File: config.mk
export PLATFORM = ihp-sg13g2
export DESIGN_NAME = fifo_ctrl
export DESIGN_NICKNAME = d
export VERILOG_FILES = /design/src/rtl/mem_pkg.sv /design/src/rtl/wrap_ptr.sv /design/src/rtl/fifo_ctrl.sv
export SDC_FILE = /design/constraint.sdc
export NUM_CORES = 1
export LEC_CHECK = 0
export ABC_AREA = 1
export BUFFER_PORTS_ARGS = -buffer_cell sg13g2_buf_2
export CORE_MARGIN = 30
export CORE_UTILIZATION = 37
export CTS_CLUSTER_DIAMETER = 100
export DETAILED_ROUTE_END_ITERATION = 6
export PLACE_DENSITY = 0.66
export SLEW_MARGIN = 20
export SYNTH_ARGS = -nofsm -noshare
export SYNTH_HDL_FRONTEND = slang
export SYNTH_SLANG_ARGS = --single-unit
export TNS_END_PERCENT = 1
File: constraint.sdc
create_clock -name clk -period 1.3 [get_ports clk]
set_clock_uncertainty 0.05 [all_clocks]
set_input_delay 0.13 -clock clk [delete_from_list [all_inputs] [get_ports clk]]
set_output_delay 0.13 -clock clk [all_outputs]
set_load 0.05 [all_outputs]
File: src/rtl/mem_pkg.sv
// Shared definitions for controllers that sit in front of a mem_mod memory.
// Holds the output-stage state encodings so future memory-side blocks
// can reuse the same codes.
package mem_pkg;

  localparam logic [1:0] S_EMPTY_CODE = 2'd0;
  localparam logic [1:0] S_FETCH_CODE = 2'd1;
  localparam logic [1:0] S_FULL_CODE  = 2'd2;

  typedef enum logic [1:0] {
    S_EMPTY = S_EMPTY_CODE,
    S_FETCH = S_FETCH_CODE,
    S_FULL  = S_FULL_CODE
  } out_state_t;

endpackage

File: src/rtl/wrap_ptr.sv
// Address pointer that advances by one on inc and wraps from DEPTH-1 to 0.
// DEPTH need not be a power of two, so the wrap is an explicit compare.
module wrap_ptr #(
  parameter int DEPTH = 4
) (
  input  logic                     clk,
  input  logic                     rst_n,
  input  logic                     inc,
  output logic [$clog2(DEPTH)-1:0] ptr
);

  localparam int PW = $clog2(DEPTH);
  localparam logic [PW-1:0] LAST = PW'(DEPTH - 1);

  // Advance on inc, returning to zero after the last memory address.
  always_ff @(posedge clk or negedge rst_n) begin
    if (!rst_n) begin
      ptr <= '0;
    end else if (inc) begin
      ptr <= (ptr == LAST) ? '0 : ptr + PW'(1);
    end
  end

endmodule

File: src/rtl/fifo_ctrl.sv
// FIFO controller wrapping an external single-port-style memory (mem_mod).
// Entries live in memory until fetched into a one-entry registered output
// stage. Reads take priority over writes; the fetch cycle never reads, so
// the producer always gets a write slot at least every other cycle.
module fifo_ctrl
  import mem_pkg::*;
#(
  parameter int DATA_WIDTH = 8,
  parameter int DEPTH      = 4,
  parameter int ADDR_W     = $clog2(DEPTH)
) (
  input  logic                         clk,
  input  logic                         rst_n,
  input  logic                         in_valid,
  output logic                         in_ready,
  input  logic [DATA_WIDTH-1:0]        in_data,
  output logic                         out_valid,
  input  logic                         out_ready,
  output logic [DATA_WIDTH-1:0]        out_data,
  output logic                         mem_wr_en,
  output logic [ADDR_W-1:0]            mem_wr_addr,
  output logic [DATA_WIDTH-1:0]        mem_wr_data,
  output logic                         mem_rd_en,
  output logic [ADDR_W-1:0]            mem_rd_addr,
  input  logic [DATA_WIDTH-1:0]        mem_rd_data,
  output logic [$clog2(DEPTH+2)-1:0]   count
);

  localparam int CNT_W  = $clog2(DEPTH + 2);
  localparam int MCNT_W = $clog2(DEPTH + 1);
  localparam int PW     = $clog2(DEPTH);

  out_state_t          state;
  logic [MCNT_W-1:0]   mem_cnt;
  logic                mem_has_data;
  logic                mem_has_room;
  logic                stage_busy;
  logic [PW-1:0]       wr_ptr;
  logic [PW-1:0]       rd_ptr;

  assign mem_has_data = (mem_cnt != '0);
  assign mem_has_room = (mem_cnt < MCNT_W'(DEPTH));
  assign stage_busy   = (state != S_EMPTY);

  // Fetch whenever the output stage is or is about to become free.
  assign mem_rd_en   = ((state == S_EMPTY) || ((state == S_FULL) && out_ready)) && mem_has_data;
  assign in_ready    = mem_has_room && !mem_rd_en;
  assign mem_wr_en   = in_valid && in_ready;
  assign mem_wr_data = in_data;
  assign mem_wr_addr = ADDR_W'(wr_ptr);
  assign mem_rd_addr = ADDR_W'(rd_ptr);

  assign count = CNT_W'(mem_cnt) + {{(CNT_W-1){1'b0}}, stage_busy};

  wrap_ptr #(.DEPTH(DEPTH)) u_wr_ptr (
    .clk   (clk),
    .rst_n (rst_n),
    .inc   (mem_wr_en),
    .ptr   (wr_ptr)
  );

  wrap_ptr #(.DEPTH(DEPTH)) u_rd_ptr (
    .clk   (clk),
    .rst_n (rst_n),
    .inc   (mem_rd_en),
    .ptr   (rd_ptr)
  );

  // Track how many entries are held in memory (writes and reads never overlap).
  always_ff @(posedge clk or negedge rst_n) begin
    if (!rst_n) begin
      mem_cnt <= '0;
    end else if (mem_wr_en) begin
      mem_cnt <= mem_cnt + MCNT_W'(1);
    end else if (mem_rd_en) begin
      mem_cnt <= mem_cnt - MCNT_W'(1);
    end
  end

  // Output-stage FSM: empty -> fetch (read in flight) -> full, holding while stalled.
  always_ff @(posedge clk or negedge rst_n) begin
    if (!rst_n) begin
      state     <= S_EMPTY;
      out_valid <= 1'b0;
      out_data  <= '0;
    end else begin
      case (state)
        S_EMPTY: begin
          if (mem_has_data) begin
            state <= S_FETCH;
          end
        end
        S_FETCH: begin
          out_data  <= mem_rd_data;
          out_valid <= 1'b1;
          state     <= S_FULL;
        end
        S_FULL: begin
          if (out_ready) begin
            out_valid <= 1'b0;
            state     <= mem_has_data ? S_FETCH : S_EMPTY;
          end
        end
        default: begin
          out_valid <= 1'b0;
          state     <= S_EMPTY;
        end
      endcase
    end
  end

endmodule

File: ihp-sg13g2_excerpts/config.mk
# Some lines of ihp-sg13g2/config.mk
# A value set with ?= is a default, which the design's own settings replace.
export DONT_USE_CELLS += \
sg13g2_lgcp_1 \
sg13g2_sighold \
sg13g2_slgcp_1 \
sg13g2_dfrbp_2
export CORE_MARGIN ?= 17.5
export PLACE_DENSITY ?= 0.65
export MIN_ROUTING_LAYER    ?= Metal2
export MAX_ROUTING_LAYER    ?= Metal5
File: ihp-sg13g2_excerpts/tech.lef
# Some lines of ihp-sg13g2/lef/sg13g2_tech.lef
LAYER Metal2
  TYPE ROUTING ;
  DIRECTION VERTICAL ;
  PITCH 0.48 ;
  WIDTH 0.20 ;
END Metal2
LAYER Metal3
  TYPE ROUTING ;
  DIRECTION HORIZONTAL ;
  PITCH 0.42 ;
  WIDTH 0.20 ;
END Metal3
LAYER Metal4
  TYPE ROUTING ;
  DIRECTION VERTICAL ;
  PITCH 0.48 ;
  WIDTH 0.20 ;
END Metal4
LAYER Metal5
  TYPE ROUTING ;
  DIRECTION HORIZONTAL ;
  PITCH 0.42 ;
  WIDTH 0.20 ;
END Metal5
# Some lines of ihp-sg13g2/lef/sg13g2_stdcell.lef
SITE CoreSite
  CLASS CORE ;
  SIZE 0.48 BY 3.78 ;
END CoreSite
File: ihp-sg13g2_excerpts/setRC.tcl
# Some lines of ihp-sg13g2/setRC.tcl
# kohm/um and pF/um, for estimates until the routed wires are extracted.
set_layer_rc -layer Metal2 -resistance 2.53519E-03 -capacitance 1.69121E-04
set_layer_rc -layer Metal3 -resistance 1.54329E-03 -capacitance 1.82832E-04
set_layer_rc -layer Metal4 -resistance 6.31424E-04 -capacitance 1.66454E-04
set_layer_rc -layer Metal5 -resistance 6.84051E-04 -capacitance 8.57431E-05
set_wire_rc -signal -resistance 2.07259E-03 -capacitance 1.73072E-04
set_wire_rc -clock -resistance 2.48603E-03 -capacitance 1.44812E-04
File: ihp-sg13g2_excerpts/cells.lib
/* Excerpt of the cell library that the flow read, with its values unchanged. It holds, for a
   selection of cell families, the type with the most instances after synthesis of the first run.
   Some cells of the worst setup path after synthesis of the first run are included. Delay tables
   are given for some arcs of that path, cut to the rows and columns near its slews and loads. Where
   several tables fit an arc's edges, the slowest sets its delay; tables that set no delay on this
   path are left out. Other cells, attributes and tables are omitted. */
/* ihp-sg13g2/lib/sg13g2_stdcell_typ_1p20V_25C.lib */
library (sg13g2_stdcell_typ_1p20V_25C) {
  delay_model : table_lookup;
  capacitive_load_unit (1,pf);
  leakage_power_unit : "1pW";
  time_unit : "1ns";
  voltage_unit : "1V";
  nom_temperature : 25;
  nom_voltage : 1.2;
  operating_conditions (sg13g2_stdcell_typ_1p20V_25C) {
    process : 1;
    temperature : 25;
    voltage : 1.2;
  }
  lu_table_template (TIMING_DELAY_7x7ds1) {
    variable_1 : input_net_transition;
    variable_2 : total_output_net_capacitance;
  }
  cell (sg13g2_buf_1) {
    area : 7.2576;
    cell_leakage_power : 110.317;
    pin (X) {
      direction : "output";
      function : "A";
    }
    pin (A) {
      direction : "input";
      capacitance : 0.00226339;
      rise_capacitance : 0.00229273;
      fall_capacitance : 0.00223405;
    }
  }
  cell (sg13g2_dfrbpq_1) {
    area : 48.9888;
    cell_leakage_power : 510.516;
    pin (Q) {
      direction : "output";
      function : "IQ";
      timing () {
        related_pin : "CLK";
        timing_sense : non_unate;
        timing_type : rising_edge;
        cell_fall (TIMING_DELAY_7x7ds1) {
          index_1 ("0.0186, 0.0966");
          index_2 ("0.0234, 0.039");
          values ( \
            "0.209118, 0.243731", \
            "0.246853, 0.281603" \
          );
        }
      }
    }
    pin (CLK) {
      direction : "input";
      capacitance : 0.00276968;
      rise_capacitance : 0.00296935;
      fall_capacitance : 0.00253673;
    }
    pin (D) {
      direction : "input";
      capacitance : 0.00141962;
      rise_capacitance : 0.00140953;
      fall_capacitance : 0.00142972;
    }
    pin (RESET_B) {
      direction : "input";
      capacitance : 0.00508666;
      rise_capacitance : 0.00509659;
      fall_capacitance : 0.00507838;
    }
    ff (IQ,IQN) {
      clear : "RESET_B'";
      clocked_on : "CLK";
      next_state : "D";
    }
  }
  cell (sg13g2_inv_1) {
    area : 5.4432;
    cell_leakage_power : 63.0032;
    pin (Y) {
      direction : "output";
      function : "!(A)";
    }
    pin (A) {
      direction : "input";
      capacitance : 0.00286745;
      rise_capacitance : 0.0029192;
      fall_capacitance : 0.00281571;
    }
  }
  cell (sg13g2_mux2_1) {
    area : 18.144;
    cell_leakage_power : 246.339;
    pin (X) {
      direction : "output";
      function : "(!S*A0)+(S*A1)";
    }
    pin (A0) {
      direction : "input";
      capacitance : 0.00278055;
      rise_capacitance : 0.00282301;
      fall_capacitance : 0.00273808;
    }
    pin (A1) {
      direction : "input";
      capacitance : 0.00288461;
      rise_capacitance : 0.0029269;
      fall_capacitance : 0.00284232;
    }
    pin (S) {
      direction : "input";
      capacitance : 0.00505031;
      rise_capacitance : 0.00509659;
      fall_capacitance : 0.00500403;
    }
  }
  cell (sg13g2_nand2_1) {
    area : 7.2576;
    cell_leakage_power : 81.2456;
    pin (Y) {
      direction : "output";
      function : "!(A*B)";
    }
    pin (A) {
      direction : "input";
      capacitance : 0.00288593;
      rise_capacitance : 0.00292764;
      fall_capacitance : 0.00284422;
    }
    pin (B) {
      direction : "input";
      capacitance : 0.00297812;
      rise_capacitance : 0.00309603;
      fall_capacitance : 0.0028602;
    }
  }
  cell (sg13g2_nand3_1) {
    area : 9.072;
    pin (Y) {
      direction : "output";
      function : "!(A*B*C)";
      timing () {
        related_pin : "C";
        timing_sense : negative_unate;
        timing_type : combinational;
        cell_fall (TIMING_DELAY_7x7ds1) {
          index_1 ("0.0186, 0.0966, 0.174");
          index_2 ("0.001, 0.0234");
          values ( \
            "0.0571511, 0.192513", \
            "0.0828929, 0.223763", \
            "0.099889, 0.250183" \
          );
        }
      }
    }
    pin (A) {
      direction : "input";
      capacitance : 0.00287977;
      rise_capacitance : 0.00291574;
      fall_capacitance : 0.0028438;
    }
    pin (B) {
      direction : "input";
      capacitance : 0.00300949;
      rise_capacitance : 0.00311491;
      fall_capacitance : 0.00290407;
    }
    pin (C) {
      direction : "input";
      capacitance : 0.00297917;
      rise_capacitance : 0.00310025;
      fall_capacitance : 0.00285809;
    }
  }
  cell (sg13g2_nor2_2) {
    area : 10.8864;
    pin (Y) {
      direction : "output";
      function : "!(A+B)";
      timing () {
        related_pin : "A";
        timing_sense : negative_unate;
        timing_type : combinational;
        cell_fall (TIMING_DELAY_7x7ds1) {
          index_1 ("0.0966, 0.174, 0.3294");
          index_2 ("0.0234, 0.039, 0.0648");
          values ( \
            "0.091966, 0.11369, 0.145627", \
            "0.119788, 0.147083, 0.184969", \
            "0.160538, 0.196736, 0.246165" \
          );
        }
      }
    }
    pin (A) {
      direction : "input";
      capacitance : 0.00580332;
      rise_capacitance : 0.0057576;
      fall_capacitance : 0.00584904;
    }
    pin (B) {
      direction : "input";
      capacitance : 0.00560432;
      rise_capacitance : 0.00575112;
      fall_capacitance : 0.00545751;
    }
  }
  cell (sg13g2_o21ai_1) {
    area : 9.072;
    pin (Y) {
      direction : "output";
      function : "!((A1+A2)*B1)";
      timing () {
        related_pin : "B1";
        timing_sense : negative_unate;
        timing_type : combinational;
        when : "(!A1 * A2)";
        cell_rise (TIMING_DELAY_7x7ds1) {
          index_1 ("0.0186, 0.0966");
          index_2 ("0.001, 0.0234");
          values ( \
            "0.0262113, 0.103863", \
            "0.049992, 0.147256" \
          );
        }
      }
    }
    pin (A1) {
      direction : "input";
      capacitance : 0.00337155;
      rise_capacitance : 0.00346418;
      fall_capacitance : 0.00327892;
    }
    pin (A2) {
      direction : "input";
      capacitance : 0.0033406;
      rise_capacitance : 0.00352754;
      fall_capacitance : 0.00315366;
    }
    pin (B1) {
      direction : "input";
      capacitance : 0.00320963;
      rise_capacitance : 0.00329962;
      fall_capacitance : 0.00311964;
    }
  }
}
* Cells and area after synthesis of the first run, for the excerpt's cell types
** Instances and area
- dfrbpq_1 :: number 18, total area 881.8 µm²
- nand2_1 :: number 13, total area 94.3 µm²
- buf_1 :: number 9, total area 65.3 µm²
- mux2_1 :: number 8, total area 145.2 µm²
- inv_1 :: number 7, total area 38.1 µm²
- nand3_1 :: number 3, total area 27.2 µm²
- o21ai_1 :: number 3, total area 27.2 µm²
- nor2_2 :: number 1, total area 10.9 µm²
- types not in the excerpt (12) :: number 25, total area 272.1 µm²
- all cells :: number 87, total area 1562.2 µm²

* Worst setup path after synthesis of the first run, arc by arc
OpenSTA, ideal clock, no wires.
** Launch
- Path kind :: register -> register
- Launch clock arrival :: 0.0000 ns
** Arcs
- dfrbpq_1 :: pins CLK to Q, transitions rise to fall, slew at the input 0.0000 ns, fanout 7, load 0.0288 pF, cell delay 0.2121 ns, output arrival 0.2121 ns
- nor3_2 :: pins A to Y, transitions fall to rise, slew at the input 0.0947 ns, fanout 3, load 0.0117 pF, cell delay 0.1426 ns, output arrival 0.3547 ns
- nor2_2 :: pins A to Y, transitions rise to fall, slew at the input 0.1161 ns, fanout 5, load 0.0642 pF, cell delay 0.1547 ns, output arrival 0.5094 ns
- nor3_2 :: pins C to Y, transitions fall to rise, slew at the input 0.1216 ns, fanout 6, load 0.0700 pF, cell delay 0.3951 ns, output arrival 0.9045 ns
- nor2_1 :: pins B to Y, transitions rise to fall, slew at the input 0.4628 ns, fanout 2, load 0.0106 pF, cell delay 0.1461 ns, output arrival 1.0506 ns
- inv_2 :: pins A to Y, transitions fall to rise, slew at the input 0.1143 ns, fanout 3, load 0.0097 pF, cell delay 0.0543 ns, output arrival 1.1048 ns
- nand3_1 :: pins C to Y, transitions rise to fall, slew at the input 0.0439 ns, fanout 1, load 0.0031 pF, cell delay 0.0785 ns, output arrival 1.1833 ns
- o21ai_1 :: pins B1 to Y, transitions fall to rise, slew at the input 0.0546 ns, fanout 1, load 0.0014 pF, cell delay 0.0388 ns, output arrival 1.2221 ns
** At the end point
- Data arrival time :: 1.2221 ns
- Required time :: 1.1232 ns
- Slack :: -0.0989 ns

==> flow_summary.json, run 1 <==
{
  "dp_hpwl_um": 2787,
  "cpPeakStageDelay_ns": 0.24,
  "worstSetupStartpointType": "register",
  "period_share_pct": 91.45,
  "yosysTopAreaCellShare_pct": 56.45,
  "postSynthCellCount": 87,
  "syn_avg_cell_area_um2": 17.96,
  "nets": 141,
  "tap_cells": 0,
  "grt_util_all_layers_pct": 3.112,
  "globalplace.congestion": 0.5181,
  "areaGrowthSynthToFinish_pct": 20.91,
  "clkLatencyLatePin_ns": 0.19,
  "die_x_um": 125.0,
  "endpoint_kind": "primary output",
  "tns_ns": 0,
  "wl_um": 3384,
  "fillers": 269,
  "antenna_found_initial": 0,
  "max-slew-margin-rel_pct": 90.46,
  "crit_buf_inv": 1,
  "yosysTopAreaCell": "dfrbpq_1",
  "critPathSlowestCell": "dfrbpq_1",
  "wl_per_cell_um": 27.74,
  "fmax_mhz": 841.1,
  "worstPathCellList": "nor3_2, nor2_2, nor3_2, buf_2",
  "dr.first_iter.drc_count": 50,
  "drc": 0,
  "pin_count": 47,
  "numCtsBuffers": 5,
  "grt_pass1_vias": 692,
  "cts_sinks": 18,
  "coreArea_um2": 4133,
  "cts_buffer_depth": 2,
  "slew_violations": 0,
  "postCtsHoldBufs": 0,
  "rows": 17,
  "vias": 651,
  "seq_area_um2": 885.4,
  "crit_family": "simple AND/OR/NAND/NOR gates",
  "clkTransAtPathRegs_ns": 0.06,
  "drv_fanout": 0,
  "vias_per_cell": 5.336,
  "antenna_left": 0,
  "dieArea_um2": 15620,
  "synth-main-ff-cell": "dfrbpq_1",
  "path_max_fanout": 6,
  "finalCoreUtilization_pct": 45.70,
  "critPathMostFrequentCell": "nor3_2",
  "firstDrtPassIters": 4,
  "drive_gt1_share_pct": 37.70,
  "clock-root-buffer": "buf_2",
  "status": "finished clean",
  "period_minus_slack_ns": 1.189,
  "ctsHtreeMaxLevel": 2,
  "grt_first_pass_wirelength_um": 4946,
  "ys_ff_latch": 18,
  "yosys-top-cells-area": "dfrbpq_1 (56%), mux2_1 (9.3%), nand2_1 (6.0%)",
  "ys_types": 20,
  "grt_max_degree": 9,
  "synth_seq_area_share_pct": 56.45,
  "cap_violations": 0,
  "grt_overflow": 0,
  "tightest_slew_ns": 0.2391,
  "multi_input_area_um2": 569.7,
  "finalHoldViolCount": 0,
  "die_h_um": 125.0,
  "io_buffers": 30,
  "ys_warn_count": 1,
  "cts_tree": "built",
  "cp_data_arrival_time_ns": 1.01,
  "antenna-diode-count": 0,
  "setup_viol": 0,
  "syn_nets": 107,
  "critPathKind": "register to primary output",
  "synth_area_um2": 1562,
  "rsz0062_at_grt": "false",
  "min-delay-path-class": "input pin to asynchronous set/reset pin",
  "start_util_pct": 37.80,
  "required_ns": 1.12
}
==> kinds of logic (layout without fill, tap and decap cells) <==
family	Yosys count	in the layout	share of synthesized area [%]
DFF	18	18	56.45
xor gates and xnor gates	7	7	6.504
and+or+nand+nor	30	30	16.61
muxes	8	8	9.292
AOI/OAI and AO/OA	6	6	3.598
buffers and inverters	18	53	7.550
==> timing repair <==
action	4_1_cts	5_1_grt
endpoints found under the setup margin	0	2
setup buffers	0	3
resized for setup	0	1
==> Yosys cell counts, types with 2 or more instances <==
| cell | count |
|---|---|
| nor3_2 | 2 |
| buf_1 | 9 |
| inv_2 | 2 |
| dfrbpq_1 | 18 |
| nor2_1 | 6 |
| xnor2_1 | 6 |
| a21oi_1 | 2 |
| nand3_1 | 3 |
| o21ai_1 | 3 |
| mux2_1 | 8 |
| inv_1 | 7 |
| nand2_1 | 13 |
==> layout by cell type, fill, tap and decap left out <==
cell type | netlist | layout
a21oi_1 | 2 | 2
a22oi_1 | 1 | 1
buf_1 | 9 | 6
buf_2 | 0 | 36
dfrbpq_1 | 18 | 16
dfrbpq_2 | 0 | 2
inv_1 | 7 | 9
inv_2 | 2 | 2
mux2_1 | 8 | 8
nand2_1 | 13 | 12
nand2_2 | 0 | 1
nand2b_1 | 1 | 1
nand3_1 | 3 | 3
nand4_1 | 1 | 1
nor2_1 | 6 | 5
nor2_2 | 1 | 2
nor2b_1 | 1 | 1
nor2b_2 | 1 | 1
nor3_1 | 1 | 1
nor3_2 | 2 | 2
o21ai_1 | 3 | 3
xnor2_1 | 6 | 6
xor2_1 | 1 | 1
==> layout make-up <==
class	count	area share, %
repair buffers	36	16.81
multi-input cells	51	30.16
clock inverters	2	0.5764
flip-flops and latches	18	46.88
inverters	9	2.786
clock buffers	6	2.786
==> registers in the layout, indices dropped and copies added (netlist names) <==
register,count
u_rd_ptr.ptr,2
out_valid,1
out_data,8
u_wr_ptr.ptr,2
mem_cnt,3
state,2
==> worst paths after layout <==
path | startpoint | end | slack [ns] | cells after the start
setup / recovery | mem_cnt[2] | mem_wr_en | 0.11 | 4
hold / removal | rst_n | u_wr_ptr.ptr[0] | 0.08 | 1
setup reg to reg | mem_cnt[2] | mem_cnt[1] | 0.11 | 10
hold reg to reg | u_rd_ptr.ptr[1] | u_rd_ptr.ptr[1] | 0.23 | 1
max in group asynchronous | rst_n | u_wr_ptr.ptr[1] | 0.81 | 2
min in group clk | mem_rd_data[0] | out_data[0] | 0.08 | 2
==> per-stage QoR <==
stage	std cells	area, um2	hold WS (ns)	setup slack, ns
floorplan	87	1571	0.1770	-0.08495
global placement	111	1800	0.2102	0.1659
detailed placement	111	1800	0.2102	0.1174
CTS	119	1863	0.07069	0.004005
global route	122	1889	0.05937	0.01475
finish	122	1889	0.07507	0.1111
==> per-layer routing <==
layer   up-vias  wire length (um)  global-route usage, %
Metal3        6              1740                  5.646
Metal1      355                 -                      -
Metal4        0                15                0.02946
Metal2      290              1629                  6.892
Metal5        -                 0                      0
Power of run 1 is not shown: default switching activity piles up to over one toggle a cycle in this logic, so the estimate is an artifact.
==> run 2, diff against run 1 <==
- CTS_BUF_LIST: unset -> sg13g2_buf_8
==> run 2 against run 1 <==
Compared with the run above: wire length decreased by 1.7%; maximum frequency increased by 1.4%; die area unchanged; sequential cell count unchanged; core utilization increased by 1.6 points; critical path depth increased by 1; via count increased by 3.5%; hold slack improved by 0.060 ns; critical path type unchanged; largest cell class unchanged.
==> flow_summary.json, run 2 (synthesized netlist as in run 1, its figures left out) <==
{
  "grt_overflow": 0,
  "drv_fanout": 0,
  "cts_buffer_depth": 2,
  "layout.cells.most_common_list": "buf_2 (30), dfrbpq_1 (17), nand2_1 (12)",
  "globalplace.congestion": 0.5181,
  "antenna_found_initial": 0,
  "cap_violations": 0,
  "drive_gt1_share_pct": 36.07,
  "post-cts-setup-buffers": 0,
  "grt_util_all_layers_pct": 3.073,
  "worstSetupStartpointType": "register",
  "endpoint_kind": "primary output",
  "grt_max_degree": 9,
  "pre_cts_ws_ns": 0.1174,
  "slew_violations": 0,
  "max-slew-margin-rel_pct": 90.38,
  "period_share_pct": 90.21,
  "largest_registers": "out_data x8, mem_cnt x3",
  "cts_sinks": 18,
  "numCtsBuffers": 5,
  "rows": 17,
  "firstDrtPassIters": 4,
  "fmax_mhz": 852.7,
  "status": "finished clean",
  "top_register": "out_data",
  "path_max_fanout": 6,
  "start_util_pct": 37.80,
  "coreArea_um2": 4133,
  "tap_cells": 0,
  "period_minus_slack_ns": 1.173,
  "critPathKind": "register to primary output",
  "clock-root-buffer": "buf_8",
  "mostFrequentLayoutCell": "buf_2",
  "cts_resized": 0,
  "clkTransAtPathRegs_ns": 0.02,
  "setup_viol": 0,
  "finalCoreUtilization_pct": 47.32,
  "grt_pass1_vias": 689,
  "clkLatencyLatePin_ns": 0.14,
  "postCtsHoldBufs": 0,
  "vias_per_cell": 5.525,
  "ctsHtreeMaxLevel": 2,
  "nets": 141,
  "cts_tree": "built",
  "dr.first_iter.drc_count": 50,
  "dieArea_um2": 15620,
  "wl_um": 3327,
  "required_ns": 1.12,
  "die_x_um": 125.0,
  "setup_ws_ns": 0.1273,
  "rsz0062_at_grt": "false",
  "dp_hpwl_um": 2787,
  "drc": 0,
  "cp_data_arrival_time_ns": 0.99,
  "areaGrowthSynthToFinish_pct": 25.20,
  "vias": 674,
  "pin_count": 47,
  "die_h_um": 125.0,
  "wl_per_cell_um": 27.27,
  "finalHoldViolCount": 0,
  "antenna-diode-count": 0,
  "tns_ns": 0,
  "hold_ws_ns": 0.1350,
  "antenna_left": 0,
  "tightest_slew_ns": 0.2411,
  "io_buffers": 30,
  "min-delay-path-class": "input pin to register",
  "grt_first_pass_wirelength_um": 4917,
  "largest_register_ff_count": 8
}
==> run 2: cell type report <==
cell class | count | area, um2
Clock buffer | 5 | 117.9
Clock inverter | 3 | 16.33
Fill cell | 260 | 2177
Inverter | 9 | 52.62
Multi-Input combinational cell | 51 | 569.7
Sequential cell | 18 | 883.6
Timing Repair Buffer | 36 | 315.7
==> run 2: per-layer routing <==
layer   GRT usage (%)  wire length (um)  vias up
Metal4        0.02946                57        0
Metal2          6.745              1534      300
Metal1              -                 -      361
Metal5              0                 0        -
Metal3          5.624              1735       13
==> run 2: critical path, cell delays in order, from the launching register on <==
cell and delay, ns:
dfrbpq_1 0.23, nand2_1 0.09, nand2_1 0.08, nor2_2 0.08, nor3_2 0.17, buf_2 0.21
==> run 2: final timing paths <==
| check | from | to | slack (ns) | cells after the start |
|---|---|---|---|---|
| max in group asynchronous | rst_n | u_wr_ptr.ptr[1] | 0.76 | 2 |
| setup / recovery | state[1] | mem_wr_en | 0.13 | 5 |
| setup reg to reg | state[1] | mem_cnt[2] | 0.14 | 9 |
| hold reg to reg | u_rd_ptr.ptr[1] | u_rd_ptr.ptr[1] | 0.22 | 1 |
| min in group asynchronous | rst_n | u_wr_ptr.ptr[0] | 0.14 | 1 |
| hold / removal | mem_rd_data[3] | out_data[3] | 0.13 | 2 |
==> run 2: stage by stage <==
step	instance area [um2]	instances
4_1_cts	1934	119
5_1_grt	1956	122
3_3_place_gp	1800	111
3_5_place_dp	1800	111
6_report	1956	122
2_1_floorplan	1571	87
Power of run 2 is left out for the same reason.
